**config.mk**
```make
export PLATFORM = asap7
export DESIGN_NAME = if_id_buffer
export DESIGN_NICKNAME = d
export VERILOG_FILES = /design/src/rtl/fetch_pkg.sv /design/src/rtl/if_id_slot.sv /design/src/rtl/if_id_buffer.sv
export SDC_FILE = /design/constraint.sdc
export NUM_CORES = 1
export LEC_CHECK = 0
export BUFFER_PORTS_ARGS = -buffer_cell BUFx2_ASAP7_75t_R
export CAP_MARGIN = 40
export CORE_MARGIN = 0.5
export CORE_UTILIZATION = 54
export CORNER = WC
export DETAILED_ROUTE_END_ITERATION = 8
export PLACE_DENSITY = 0.91
export REMOVE_ABC_BUFFERS = 1
export SLEW_MARGIN = 20
export SYNTH_ARGS = -nofsm -noshare
export SYNTH_HDL_FRONTEND = slang
export SYNTH_SLANG_ARGS = --single-unit
```
**constraint.sdc**
```tcl
# times in ps, capacitances in fF
create_clock -name clk -period 650 [get_ports clk]
set_input_delay 0 -clock clk [delete_from_list [all_inputs] [get_ports clk]]
set_output_delay 0 -clock clk [all_outputs]
set_load 3 [all_outputs]
```
**src/rtl/fetch_pkg.sv**
```systemverilog
`default_nettype none
// ============================================================================
// Module   : fetch_pkg
// Purpose  : Shared fetch-stage types and constants (beat layout, IF/ID states).
// Revision : 1.0 - initial release
// ============================================================================
package fetch_pkg;

   localparam int ADDR_W_DEFAULT = 32;
   localparam int DATA_W_DEFAULT = 32;
   localparam int PC_STEP        = 4;

   typedef enum logic [1:0] {
      EMPTY = 2'd0,
      ONE   = 2'd1,
      FULL  = 2'd2
   } state_e;

   typedef struct packed {
      logic [ADDR_W_DEFAULT-1:0] pc;
      logic [DATA_W_DEFAULT-1:0] instr;
   } beat_t;

endpackage
`default_nettype wire

```
**src/rtl/if_id_slot.sv**
```systemverilog
`default_nettype none
// ============================================================================
// Module   : if_id_slot
// Purpose  : Load-enabled fetch-beat register (PC + instruction), async reset to 0.
// Revision : 1.0 - initial release
// ============================================================================
module if_id_slot
   import fetch_pkg::*;
#(
   parameter int ADDR_W = ADDR_W_DEFAULT,
   parameter int DATA_W = DATA_W_DEFAULT
) (
   input  logic              clk,
   input  logic              rst_n,
   input  logic              ld_i,
   input  logic [ADDR_W-1:0] pc_i,
   input  logic [DATA_W-1:0] instr_i,
   output logic [ADDR_W-1:0] pc_o,
   output logic [DATA_W-1:0] instr_o
);

   logic [ADDR_W-1:0] pc_q;
   logic [DATA_W-1:0] instr_q;

   always_ff @(posedge clk or negedge rst_n) begin
      if (!rst_n) begin
         pc_q    <= '0;
         instr_q <= '0;
      end else if (ld_i) begin
         pc_q    <= pc_i;
         instr_q <= instr_i;
      end
   end

   assign pc_o    = pc_q;
   assign instr_o = instr_q;

endmodule
`default_nettype wire

```
**src/rtl/if_id_buffer.sv**
```systemverilog
`default_nettype none
// ============================================================================
// Module   : if_id_buffer
// Purpose  : Fetch-to-decode buffer; main slot plus optional skid slot (IF_ID_SKID_EN).
// Revision : 1.0 - initial release
// ============================================================================
module if_id_buffer
   import fetch_pkg::*;
#(
   parameter int ADDR_W = ADDR_W_DEFAULT,
   parameter int DATA_W = DATA_W_DEFAULT
) (
   input  logic              clk,
   input  logic              rst_n,
   input  logic              f_valid,
   output logic              f_ready,
   input  logic [ADDR_W-1:0] f_pc,
   input  logic [DATA_W-1:0] f_instr,
   input  logic              flush,
   output logic              d_valid,
   input  logic              d_ready,
   output logic [ADDR_W-1:0] d_pc,
   output logic [ADDR_W-1:0] d_pc4,
   output logic [DATA_W-1:0] d_instr,
   output logic [1:0]        count
);

   state_e            state_q, state_d;
   logic              main_ld;
   logic [ADDR_W-1:0] main_pc_d, main_pc_q;
   logic [DATA_W-1:0] main_instr_d, main_instr_q;
   logic              in_xfer, out_xfer;

   assign d_valid  = (state_q != EMPTY);
   assign in_xfer  = f_valid & f_ready;
   assign out_xfer = d_valid & d_ready;

`ifdef IF_ID_SKID_EN
   logic              skid_ld, main_from_skid;
   logic              f_ready_q, f_ready_d;
   logic [ADDR_W-1:0] skid_pc_q;
   logic [DATA_W-1:0] skid_instr_q;

   always_comb begin
      state_d        = state_q;
      main_ld        = 1'b0;
      main_from_skid = 1'b0;
      skid_ld        = 1'b0;
      case (state_q)
         EMPTY: begin
            if (in_xfer) begin
               state_d = ONE;
               main_ld = 1'b1;
            end
         end
         ONE: begin
            if (in_xfer && !out_xfer) begin
               state_d = FULL;
               skid_ld = 1'b1;
            end else if (in_xfer && out_xfer) begin
               main_ld = 1'b1;
            end else if (out_xfer) begin
               state_d = EMPTY;
            end
         end
         FULL: begin
            if (out_xfer) begin
               state_d        = ONE;
               main_ld        = 1'b1;
               main_from_skid = 1'b1;
            end
         end
         default: state_d = EMPTY;
      endcase
      // Flush wins; payload loads are suppressed since their contents no longer matter.
      if (flush) begin
         state_d        = EMPTY;
         main_ld        = 1'b0;
         main_from_skid = 1'b0;
         skid_ld        = 1'b0;
      end
   end

   assign f_ready_d = (state_d != FULL);

   always_ff @(posedge clk or negedge rst_n) begin
      if (!rst_n) begin
         f_ready_q <= 1'b0;
      end else begin
         f_ready_q <= f_ready_d;
      end
   end

   assign f_ready      = f_ready_q;
   assign main_pc_d    = main_from_skid ? skid_pc_q    : f_pc;
   assign main_instr_d = main_from_skid ? skid_instr_q : f_instr;

   if_id_slot #(
      .ADDR_W (ADDR_W),
      .DATA_W (DATA_W)
   ) u_skid_slot (
      .clk     (clk),
      .rst_n   (rst_n),
      .ld_i    (skid_ld),
      .pc_i    (f_pc),
      .instr_i (f_instr),
      .pc_o    (skid_pc_q),
      .instr_o (skid_instr_q)
   );
`else
   logic rst_rel_q;

   always_comb begin
      state_d = state_q;
      main_ld = 1'b0;
      case (state_q)
         EMPTY: begin
            if (in_xfer) begin
               state_d = ONE;
               main_ld = 1'b1;
            end
         end
         ONE: begin
            if (in_xfer) begin
               main_ld = 1'b1;
            end else if (out_xfer) begin
               state_d = EMPTY;
            end
         end
         default: state_d = EMPTY;
      endcase
      if (flush) begin
         state_d = EMPTY;
         main_ld = 1'b0;
      end
   end

   // Holds f_ready low until the first edge after reset release.
   always_ff @(posedge clk or negedge rst_n) begin
      if (!rst_n) begin
         rst_rel_q <= 1'b0;
      end else begin
         rst_rel_q <= 1'b1;
      end
   end

   assign f_ready      = rst_rel_q & (!d_valid | d_ready);
   assign main_pc_d    = f_pc;
   assign main_instr_d = f_instr;
`endif

   always_ff @(posedge clk or negedge rst_n) begin
      if (!rst_n) begin
         state_q <= EMPTY;
      end else begin
         state_q <= state_d;
      end
   end

   if_id_slot #(
      .ADDR_W (ADDR_W),
      .DATA_W (DATA_W)
   ) u_main_slot (
      .clk     (clk),
      .rst_n   (rst_n),
      .ld_i    (main_ld),
      .pc_i    (main_pc_d),
      .instr_i (main_instr_d),
      .pc_o    (main_pc_q),
      .instr_o (main_instr_q)
   );

   assign d_pc    = main_pc_q;
   assign d_instr = main_instr_q;
   // Gated so the idle/reset value reads 0 rather than PC_STEP.
   assign d_pc4   = d_valid ? (main_pc_q + ADDR_W'(PC_STEP)) : '0;
   assign count   = state_q;

endmodule
`default_nettype wire

```
==> results of run 1 <==
## worst reg2reg max path, stage delays in order, from the launching register on
cell and delay [ps]:
DFFASRHQNx1 106, NOR2x1 34, OR4x1 71, BUFx5 92, NAND2x1 69, OA21x2 43, BUFx2 28
## cell families (layout without fill, tap and decap cells)
| logic type | Yosys count | count (layout) | synth area share |
|---|---|---|---|
| xor gates and xnor gates | 2 | 2 | 0.00599 |
| other | 2 | 68 | 0.00163 |
| buffers and inverters | 102 | 462 | 0.106 |
| and+or+nand+nor | 131 | 131 | 0.222 |
| DFF | 66 | 66 | 0.467 |
| AOI/OAI and AO/OA | 98 | 98 | 0.198 |
## report_power, final
| part | leakage, nW | total, W | switching, W | internal [W] |
|---|---|---|---|---|
| combinational | 652 | 0.000151 | 0.0000718 | 0.0000784 |
| clock | 22.2 | 0.0000589 | 0.0000348 | 0.0000241 |
| sequential | 178 | 0.000131 | 0.0000235 | 0.000107 |
| total | 853 | 0.000341 | 0.000130 | 0.000210 |
## routing by layer
layer  vias up  routed length [um]  track usage
M6           0                   0            0
M4         104                 268       0.0550
M1        2061                   -            -
M2        2917                 477        0.328
M5           0                  72       0.0496
M7           -                   0            0
M3         703                 946        0.330
## synthesized netlist by cell type (all sizes together), types with 2 or more instances
cell       instances  area [sq um]
AND2               3         0.262
AND3               9         0.787
AO21               2         0.175
AOI21              7         0.816
AOI211             3         0.525
BUF               35          2.74
DFFASRHQN         66          25.0
INV               67          2.93
NAND2             70          6.12
NOR2               8         0.700
OA21              66          6.74
OA211              7         0.816
OAI21             13          1.52
OR2                3         0.262
OR3               14          1.22
OR4               19          1.94
OR5                5         0.583
## worst paths after layout
kind | start | endpoint
setup / recovery | u_main_slot.pc_o[2] | d_pc4[23]
hold / removal | d_ready | count[0]
max in group asynchronous | rst_n | u_main_slot.pc_o[28]
setup reg to reg | count[0] | u_main_slot.instr_o[2]
min in group asynchronous | rst_n | u_main_slot.pc_o[27]
hold reg to reg | u_main_slot.instr_o[25] | u_main_slot.instr_o[25]
## state kept, by name, summed over array words and instances (netlist names)
signal               count
count                    1
u_main_slot.pc_o        32
rst_rel_q                1
u_main_slot.instr_o     32
## metrics by stage
step                area [sq um]  TNS, ps  cells
floorplan                   53.7   -26041    432
global placement            68.5        0    677
detailed placement          68.5        0    677
CTS                         80.2        0    832
global route                85.1        0    899
finish                      85.1        0    899
## layout make-up
class | instances | area share
clock inverters | 3 | 0.00308
flip-flops and latches | 66 | 0.294
tie cells | 68 | 0.0350
repair buffers | 380 | 0.328
clock buffers | 12 | 0.0134
inverters | 67 | 0.0344
multi-input cells | 231 | 0.268
well taps | 72 | 0.0247
==> results.txt, run 1 <==
----------------------------------------------------
[Route]
  Vias after detailed routing ... 5785
  DRC violation total after the first TritonRoute iteration ... 155
  Length of the first detailed-routing pass in iterations ... 4
  Wire per inst ... just under 2 um
  Vias per cell ... between 6 and 7
  Total wire length ... 1760 um
  Antenna Violating Nets Remaining ... 0
  # DRC ... 0

[Floorplan]
  Vert. Die Dim ... 11.0 um
  Die Outline Area ... roughly 120 sq um
  Core area ... 96.1 sq um
  Die X-Extent ... 11.0 um
  Starting Density ... 0.558
  Number of standard-cell rows in the floorplan ... 36
  Total I/O pin count ... between 150 and 200

[STA]
  Final setup violation count ... 0
  Count of pins over their slew limit ... 0
  Unrepaired setup endpoints after global routing ... no
  Slew at the pin closest to its max-slew limit ... 200 ps
  Period minus WS final ... 611 ps
  Max Clock Freq ... about 1600 MHz
  Final Cycle Share ... 0.940
  Final Hold Fails ... 0
  Tightest hold margin ... 7.90 ps
  Worst slew margin ... 0.376
  Clock Skews ... 8.52 ps
  Final setup margin ... just under 40 ps

[Global routing]
  Number of global-route vias before repair ... 5107
  First-pass GRT wire length ... 2410 um
  Remaining Overflow, GRT ... 0
  Global-route usage over all layers ... 0.156
  Pin count of the biggest net entering global routing ... 69

[Layout]
  Fraction of layout instances using a drive strength above 1 ... 0.576
  Commonest cells after routing, fill and taps aside ... BUFx2 (386), NAND2x1 (70), INVx1 (67), TIEHIx1 (67)
  Post-layout util ... 0.886
  Most common cell after layout, fill and taps aside ... BUFx2
  Register area ... 25.0 sq um
  Combined area of the multi-input logic cells ... 22.8 sq um
  Growth of design area from synthesis to finish ... 58.8%
  Net count of the finished layout ... 892
  Number of antenna cells inserted ... 0
  Fillers ... about 350

[Power]
  Overall power ... 0.000341 W
  Max VDD drop ... 0.00185 V
  Leakage ... 853 nW
  Power Density ... 4000 mW/mm^2

[Worst setup path]
  Cell family contributing the most delay on the critical path ... simple AND/OR/NAND/NOR gates
  Worst Setup Start Kind ... flop
  CP cell instances ... OR5x1 -> OR4x1 -> OR3x1 -> OA211x2 -> BUFx2
  Critical path depth in cells ... 5
  Critical path type ... flop to output port
  Worst EP arrival ... around 600 ps
  Data required time at the worst endpoint ... 650 ps
  Number of cell instances on the worst register-to-register path ... 6
  Max stage delay cell, worst path ... DFFASRHQNx1
  CP bufs+invs ... 1
  Reg-to-reg slack, setup ... about 180 ps
  Crit. End Element ... output port
  Highest cell delay on the worst timing path ... 134 ps
  Worst Path Max Fanout ... 10

[Min path]
  Hold Path Class ... primary input to flop
  Number of cells traversed by the worst hold path ... 6

[Synth]
  Number of distinct library cells after synthesis ... 23
  Most used flip-flop cell after synthesis ... DFFASRHQNx1
  Post-synthesis instance area ... 53.6 sq um
  Synthesized instance count ... between 400 and 500
  Number of synthesized register bits ... 66
  Number of synthesis warnings ... 1
  Part of the Yosys area used for sequential elements ... 0.467
  Syn Area/Cell ... 0.134 sq um
  Ys async rst share ... 1.00

[Placement]
  Post-place setup slack ... 159 ps
  Number of port buffers ... 167
  Estimated wirelength of the detail-placed design ... 890 um
  Weighted congestion at the end of routability-driven global placement ... 0.603

[CTS]
  TritonCTS Buffers ... 9
  Clock sink count ... 66
  Setup bufs post-CTS ... 0
  Clock latency of the later-clocked register in the worst-skew pair ... about 95 ps
  Htree depth ... 3
  Number of hold buffers added after cts ... 140
  Clock tree buffer depth ... 2
  Library cell used as clock root buffer ... BUFx2
  Clock transition at the register clock pins on the worst setup and hold paths after CTS ... between 50 and 60 ps
  Clock tree from TritonCTS ... done

[Job]
  Max Cap Violations ... 0

[Run status]
  Result of the run ... finished clean

----------------------------------------------------
No activity file was read; power rests on OpenSTA's default activity.
==> run 2: changes to the inputs <==
CORE_UTILIZATION = 40   (was 54)
PLACE_DENSITY = 0.72   (was 0.91)
==> run 2 against run 1 <==
Against the previous run:
- worst setup slack worse by 13 ps
- cell area rose by 0.94%
- sequential share of layout area fell by 0.27 points
- maximum frequency down 2.1%
- core utilization is 23 points lower
- clock skew down 2.9 ps
- critical path type unchanged
- largest power group unchanged
==> results.txt, run 2 (synthesis gave the netlist of run 1 again) <==
----------------------------------------------------
[Floorplan]
  Vert. Die Dim ... 12.6 um (was 11.0 um)
  Die X-Extent ... 12.6 um (was 11.0 um)
  Die Outline Area ... 158 sq um (was 120 sq um)
  Starting Density ... 0.411 (was 0.558)
  Number of standard-cell rows in the floorplan ... 42 (was 36)
  Total I/O pin count ... 169 (unchanged)
  Core area ... 130 sq um (was 96.1 sq um)

[Route]
  Length of the first detailed-routing pass in iterations ... 4 (unchanged)
  # DRC ... 0 (unchanged)
  Wire per inst ... 1.56 um (was 1.96 um)
  Detailed-routed wire length on M3 ... 704 um (was 946 um)
  Total wire length ... 1420 um (was 1760 um)
  DRC violation total after the first TritonRoute iteration ... 100 (was 155)
  M2 Wirelength ... 500 um (was 477 um)
  Antenna Violating Nets Remaining ... 0 (unchanged)
  M4 wire length ... 169 um (was 268 um)
  Vias per cell ... 5.80 (was 6.43)
  Vias after detailed routing ... 5258 (was 5785)

[Worst setup path]
  Setup crit start ... u_main_slot.pc_o[2] (unchanged)
  Worst Setup Start Kind ... flop (unchanged)
  Reg-to-reg slack, setup ... 145 ps (was 181 ps)
  Critical path type ... flop to output port (unchanged)
  Worst EP arrival ... 624 ps (was 611 ps)
  Crit. End Element ... output port (unchanged)
  Number of cell instances on the worst register-to-register path ... 8 (was 6)
  End of the worst register-to-register path ... u_main_slot.pc_o[31] (was u_main_slot.instr_o[2])
  Worst Path Max Fanout ... 13 (was 10)
  R2r startpoint ... count[0] (unchanged)
  Data required time at the worst endpoint ... 650 ps (about the same)

[CTS]
  Clock latency of the later-clocked register in the worst-skew pair ... 90 ps (was 95 ps)
  Clock transition at the register clock pins on the worst setup and hold paths after CTS ... 35 ps (was 55 ps)
  Clock tree from TritonCTS ... done (unchanged)
  TritonCTS Buffers ... 9 (unchanged)
  Htree depth ... 3 (unchanged)
  Clock tree buffer depth ... 2 (unchanged)
  Setup bufs post-CTS ... 0 (unchanged)
  Library cell used as clock root buffer ... BUFx4 (was BUFx2)
  Clock sink count ... 66 (unchanged)

[Placement]
  Number of port buffers ... 167 (unchanged)
  Weighted congestion at the end of routability-driven global placement ... 0.566 (was 0.603)
  Estimated wirelength of the detail-placed design ... 896 um (was 890 um)
  Post-place setup slack ... 119 ps (was 159 ps)

[Global routing]
  First-pass GRT wire length ... 2170 um (was 2410 um)
  Global-route usage over all layers ... 0.104 (was 0.156)
  Number of global-route vias before repair ... 4822 (was 5107)
  Remaining Overflow, GRT ... 0 (unchanged)
  Pin count of the biggest net entering global routing ... 86 (was 69)

[STA]
  Final Hold Fails ... 0 (unchanged)
  Final setup margin ... 26.3 ps (was 39.2 ps)
  Worst slew margin ... 0.360 (was 0.376)
  Tightest hold margin ... 5.30 ps (was 7.90 ps)
  Final setup violation count ... 0 (unchanged)
  Period minus WS final ... 624 ps (was 611 ps)
  Count of pins over their slew limit ... 0 (unchanged)
  Final Cycle Share ... 0.960 (was 0.940)
  Clock Skews ... 5.60 ps (was 8.52 ps)
  Slew at the pin closest to its max-slew limit ... 205 ps (was 200 ps)
  Unrepaired setup endpoints after global routing ... no (unchanged)
  Max Clock Freq ... 1600 MHz (was 1640 MHz)

[Job]
  Max Cap Violations ... 0 (unchanged)

[Layout]
  Fillers ... 702 (was 348)
  Growth of design area from synthesis to finish ... 60.3% (was 58.8%)
  Post-layout util ... 0.659 (was 0.886)
  Most common cell after layout, fill and taps aside ... BUFx2 (unchanged)
  Net count of the finished layout ... 887 (was 892)
  Fraction of layout instances using a drive strength above 1 ... 0.575 (was 0.576)
  Commonest cells after routing, fill and taps aside ... BUFx2 (369), NAND2x1 (70), INVx1 (67), TIEHIx1 (67) (was BUFx2 (386), NAND2x1 (70), INVx1 (67), TIEHIx1 (67))
  Number of antenna cells inserted ... 0 (unchanged)

[Power]
  Max VDD drop ... 0.00158 V (was 0.00185 V)
  Power Density ... 4000 mW/mm^2 (about the same)
  Leakage ... 871 nW (was 853 nW)

[Min path]
  Hold Path Class ... primary input to async pin (was primary input to flop)

[Run status]
  Result of the run ... finished clean (unchanged)

----------------------------------------------------
-- run 2: layout make-up --
type / instances / area [sq um] / share of cell area
Clock buffer: 11 / 1.30 / 0.0151
Clock inverter: 5 / 0.437 / 0.00509
Inverter: 67 / 2.93 / 0.0341
Multi-Input combinational cell: 231 / 22.8 / 0.265
Sequential cell: 66 / 25.0 / 0.291
Tap cell: 84 / 2.45 / 0.0285
Tie cell: 68 / 2.97 / 0.0346
Timing Repair Buffer: 375 / 28.0 / 0.326
-- run 2: routing by layer --
| layer | track usage | part of all wire |
|---|---|---|
| M3 | 0.203 | 0.50 |
| M7 | 0 | 0 |
| M2 | 0.230 | 0.35 |
| M5 | 0.0289 | 0.032 |
| M6 | 0 | 0 |
| M4 | 0.0470 | 0.12 |
-- run 2: worst max path at each step --
stage / endpoint / slack [ps] / cells past startpoint
final: d_pc4[23] / 26 / 5
after global routing: d_pc4[23] / 6 / 5
after CTS: d_pc4[23] / 14 / 5
after detailed placement: d_pc4[23] / 119 / 5
after global placement: d_pc4[23] / 125 / 5
after floorplan: u_main_slot.instr_o[0] / -403 / 3
-- run 2: through the flow --
stage | setup TNS [ps] | std cells | total power (W) | cell area, sq um
CTS | 0 | 847 | 0.000334 | 81.0
global placement | 0 | 688 | 0.000246 | 68.8
finish | 0 | 907 | 0.000343 | 85.9
detailed placement | 0 | 688 | 0.000247 | 68.8
floorplan | -26041 | 432 | 0.000212 | 53.7
global route | 0 | 907 | 0.000356 | 85.9
-- run 2: power breakdown --
part	internal (W)	switching (W)	total [W]	leakage [nW]
registers	0.000108	0.0000221	0.000130	178
clock network	0.0000317	0.0000357	0.0000675	29.5
logic	0.0000784	0.0000669	0.000146	663
-- run 2: worst max-delay path: stages, from the launching register on --
cell and delay [ps]:
DFFASRHQNx1 125, OR5x1 127, OR4x2 121, OR3x1 63, OA211x2 56, BUFx2 39
-- run 2: what timing repair did --
item | CTS | global route
setup endpoints to repair | 0 | 1
hold buffers | 143 | 58
endpoints found under the hold margin | 105 | 20
==> run 3: changes to the inputs <==
PLACE_DENSITY = not set   (was 0.72)
PLACE_DENSITY_LB_ADDON = 0.12   (was not set)
SLEW_MARGIN = not set   (was 20)
==> run 3 against run 2 <==
Against the previous run:
- clock-buffer cell count is 3 higher
- critical path depth stayed put
- clock power rose by 2%
- non-clock buffer count shrank 2
- sequential share of layout area rose by 0.22 points
- wire length is 7.8% lower
- cell area down 0.75%
- die area unchanged
- largest power group unchanged
- cell count is 0.33% lower
- worst setup slack worse by 1.2 ps
==> results.txt, run 3 (synthesis gave the netlist of run 1 again) <==
----------------------------------------------------
[Worst setup path]
  Data required time at the worst endpoint ... 650 ps (about the same)
  Worst EP arrival ... 625 ps (was 624 ps)
  Highest cell delay on the worst timing path ... 127 ps (about the same)
  CP cell instances ... OR5x1 -> OR4x2 -> OR3x1 -> OA211x2 -> BUFx2 (unchanged)
  Critical path type ... flop to output port (unchanged)
  Worst Setup Start Kind ... flop (unchanged)
  Crit. End Element ... output port (unchanged)
  Worst Path Max Fanout ... 13 (unchanged)
  CP bufs+invs ... 1 (unchanged)
  Max stage delay cell, worst path ... OR5x1 (unchanged)
  Cell family contributing the most delay on the critical path ... simple AND/OR/NAND/NOR gates (unchanged)

[Placement]
  Number of port buffers ... 167 (unchanged)
  Post-place setup slack ... 115 ps (was 119 ps)
  Weighted congestion at the end of routability-driven global placement ... 0.534 (was 0.566)
  Placed cell areas ... 68.8 sq um (about the same)
  Estimated wirelength of the detail-placed design ... 848 um (was 896 um)

[Layout]
  Number of antenna cells inserted ... 0 (unchanged)
  Commonest cells after routing, fill and taps aside ... BUFx2 (372), NAND2x1 (70), INVx1 (67), TIEHIx1 (67) (was BUFx2 (369), NAND2x1 (70), INVx1 (67), TIEHIx1 (67))
  Fraction of layout instances using a drive strength above 1 ... 0.573 (was 0.575)
  Post-route design area ... 85.2 sq um (was 85.9 sq um)
  Fillers ... 726 (was 702)
  Net count of the finished layout ... 885 (was 887)
  Growth of design area from synthesis to finish ... 59.1% (was 60.3%)
  Most common cell after layout, fill and taps aside ... BUFx2 (unchanged)

[Floorplan]
  Die X-Extent ... 12.6 um (unchanged)
  Total I/O pin count ... 169 (unchanged)
  Die Outline Area ... 158 sq um (unchanged)
  Vert. Die Dim ... 12.6 um (unchanged)
  Number of standard-cell rows in the floorplan ... 42 (unchanged)
  Core area ... 130 sq um (unchanged)
  Starting Density ... 0.411 (unchanged)

[STA]
  Count of pins over their slew limit ... 0 (unchanged)
  Final Hold Fails ... 0 (unchanged)
  Worst slew margin ... 0.180 (was 0.360)
  Period minus WS final ... 625 ps (was 624 ps)
  Max Clock Freq ... 1600 MHz (about the same)
  Slew at the pin closest to its max-slew limit ... 262 ps (was 205 ps)
  Clock Skews ... 5.01 ps (was 5.60 ps)
  Unrepaired setup endpoints after global routing ... no (unchanged)
  Final setup margin ... 25.1 ps (was 26.3 ps)
  Final setup violation count ... 0 (unchanged)
  Final Cycle Share ... 0.961 (was 0.960)
  Setup_tns ... 0 ps (unchanged)

[Global routing]
  Number of global-route vias before repair ... 4834 (was 4822)
  Global-route usage over all layers ... 0.101 (was 0.104)
  Remaining Overflow, GRT ... 0 (unchanged)
  Pin count of the biggest net entering global routing ... 90 (was 86)
  First-pass GRT wire length ... 2090 um (was 2170 um)

[Power]
  Overall power ... 0.000342 W (was 0.000343 W)
  Max VDD drop ... 0.00160 V (was 0.00158 V)
  Leakage ... 854 nW (was 871 nW)
  Power Density ... 4020 mW/mm^2 (was 4000 mW/mm^2)

[Route]
  Vias after detailed routing ... 5117 (was 5258)
  Vias per cell ... 5.66 (was 5.80)
  Wire per inst ... 1.45 um (was 1.56 um)
  Antenna Violating Nets Remaining ... 0 (unchanged)
  Length of the first detailed-routing pass in iterations ... 4 (unchanged)
  DRC violation total after the first TritonRoute iteration ... 94 (was 100)
  # DRC ... 0 (unchanged)
  Total wire length ... 1310 um (was 1420 um)

[Job]
  Max Cap Violations ... 0 (unchanged)

[CTS]
  Clock sink count ... 66 (unchanged)
  Clock transition at the register clock pins on the worst setup and hold paths after CTS ... 32 ps (was 35 ps)
  Htree depth ... 3 (unchanged)
  TritonCTS Buffers ... 9 (unchanged)
  Clock tree from TritonCTS ... done (unchanged)
  Library cell used as clock root buffer ... BUFx4 (unchanged)
  Clock latency of the later-clocked register in the worst-skew pair ... 90 ps (about the same)
  Clock tree buffer depth ... 2 (unchanged)

[Run status]
  Result of the run ... finished clean (unchanged)

[Min path]
  Hold Path Class ... primary input to async pin (unchanged)

----------------------------------------------------
run 3: power breakdown:
group	switching (W)	leakage, nW	internal [W]
Combinational	0.0000656	646	0.0000778
Clock	0.0000323	29.6	0.0000363
Sequential	0.0000217	178	0.000108
Total	0.000120	854	0.000222
run 3: final timing paths:
kind / startpoint / to / slack (ps) / cells after the start
max: u_main_slot.pc_o[2] / d_pc4[23] / 25 / 5
min: rst_n / u_main_slot.instr_o[28] / 7 / 5
max reg2reg: count[0] / u_main_slot.instr_o[6] / 163 / 6
min reg2reg: u_main_slot.instr_o[5] / u_main_slot.instr_o[5] / 130 / 3
max in group asynchronous: rst_n / u_main_slot.instr_o[10] / 565 / 5
min in group clk: d_ready / count[0] / 8 / 6
run 3: timing repair:
item / in CTS / in global routing
hold buffers: 143 / 58
setup buffers: 0 / 0
hold endpoints to repair: 106 / 20
setup endpoints to repair: 0 / 1
run 3: layer usage:
layer | GRT usage | part of all wire | up-vias | routed length [um]
M3 | 0.205 | 0.50 | 336 | 652
M5 | 0.0400 | 0.044 | 0 | 57
M4 | 0.0348 | 0.096 | 98 | 126
M7 | 0 | 0 | - | 0
M6 | 0 | 0 | 0 | 0
M2 | 0.215 | 0.36 | 2636 | 472
M1 | - | - | 2047 | -
run 3: worst register-to-register path: cells and delay by family, from the launching register on:
family          cells  stage delay (ps)
buf+inv             2              144
flops               1              110
compound gates      1               40
simple gates        3              164
run 3: layout make-up:
cell class	instances	area, sq um	area share
repair buffers	373	27.4	0.321
clock inverters	1	0.0729	0.000855
clock buffers	14	1.65	0.0193
inverters	67	2.93	0.0344
tie cells	68	2.97	0.0349
multi-input cells	231	22.8	0.267
well taps	84	2.45	0.0287
flip-flops and latches	66	25.0	0.293
run 3: through the flow:
step | util | instances | hold slack [ps]
final | 0.654 | 904 | 6.77
after global routing | 0.654 | 904 | 4.92
after CTS | 0.621 | 846 | -61.3
after detailed placement | 0.527 | 688 | 37.9
after global placement | 0.527 | 688 | 36.8
after floorplan | - | 432 | -28.2
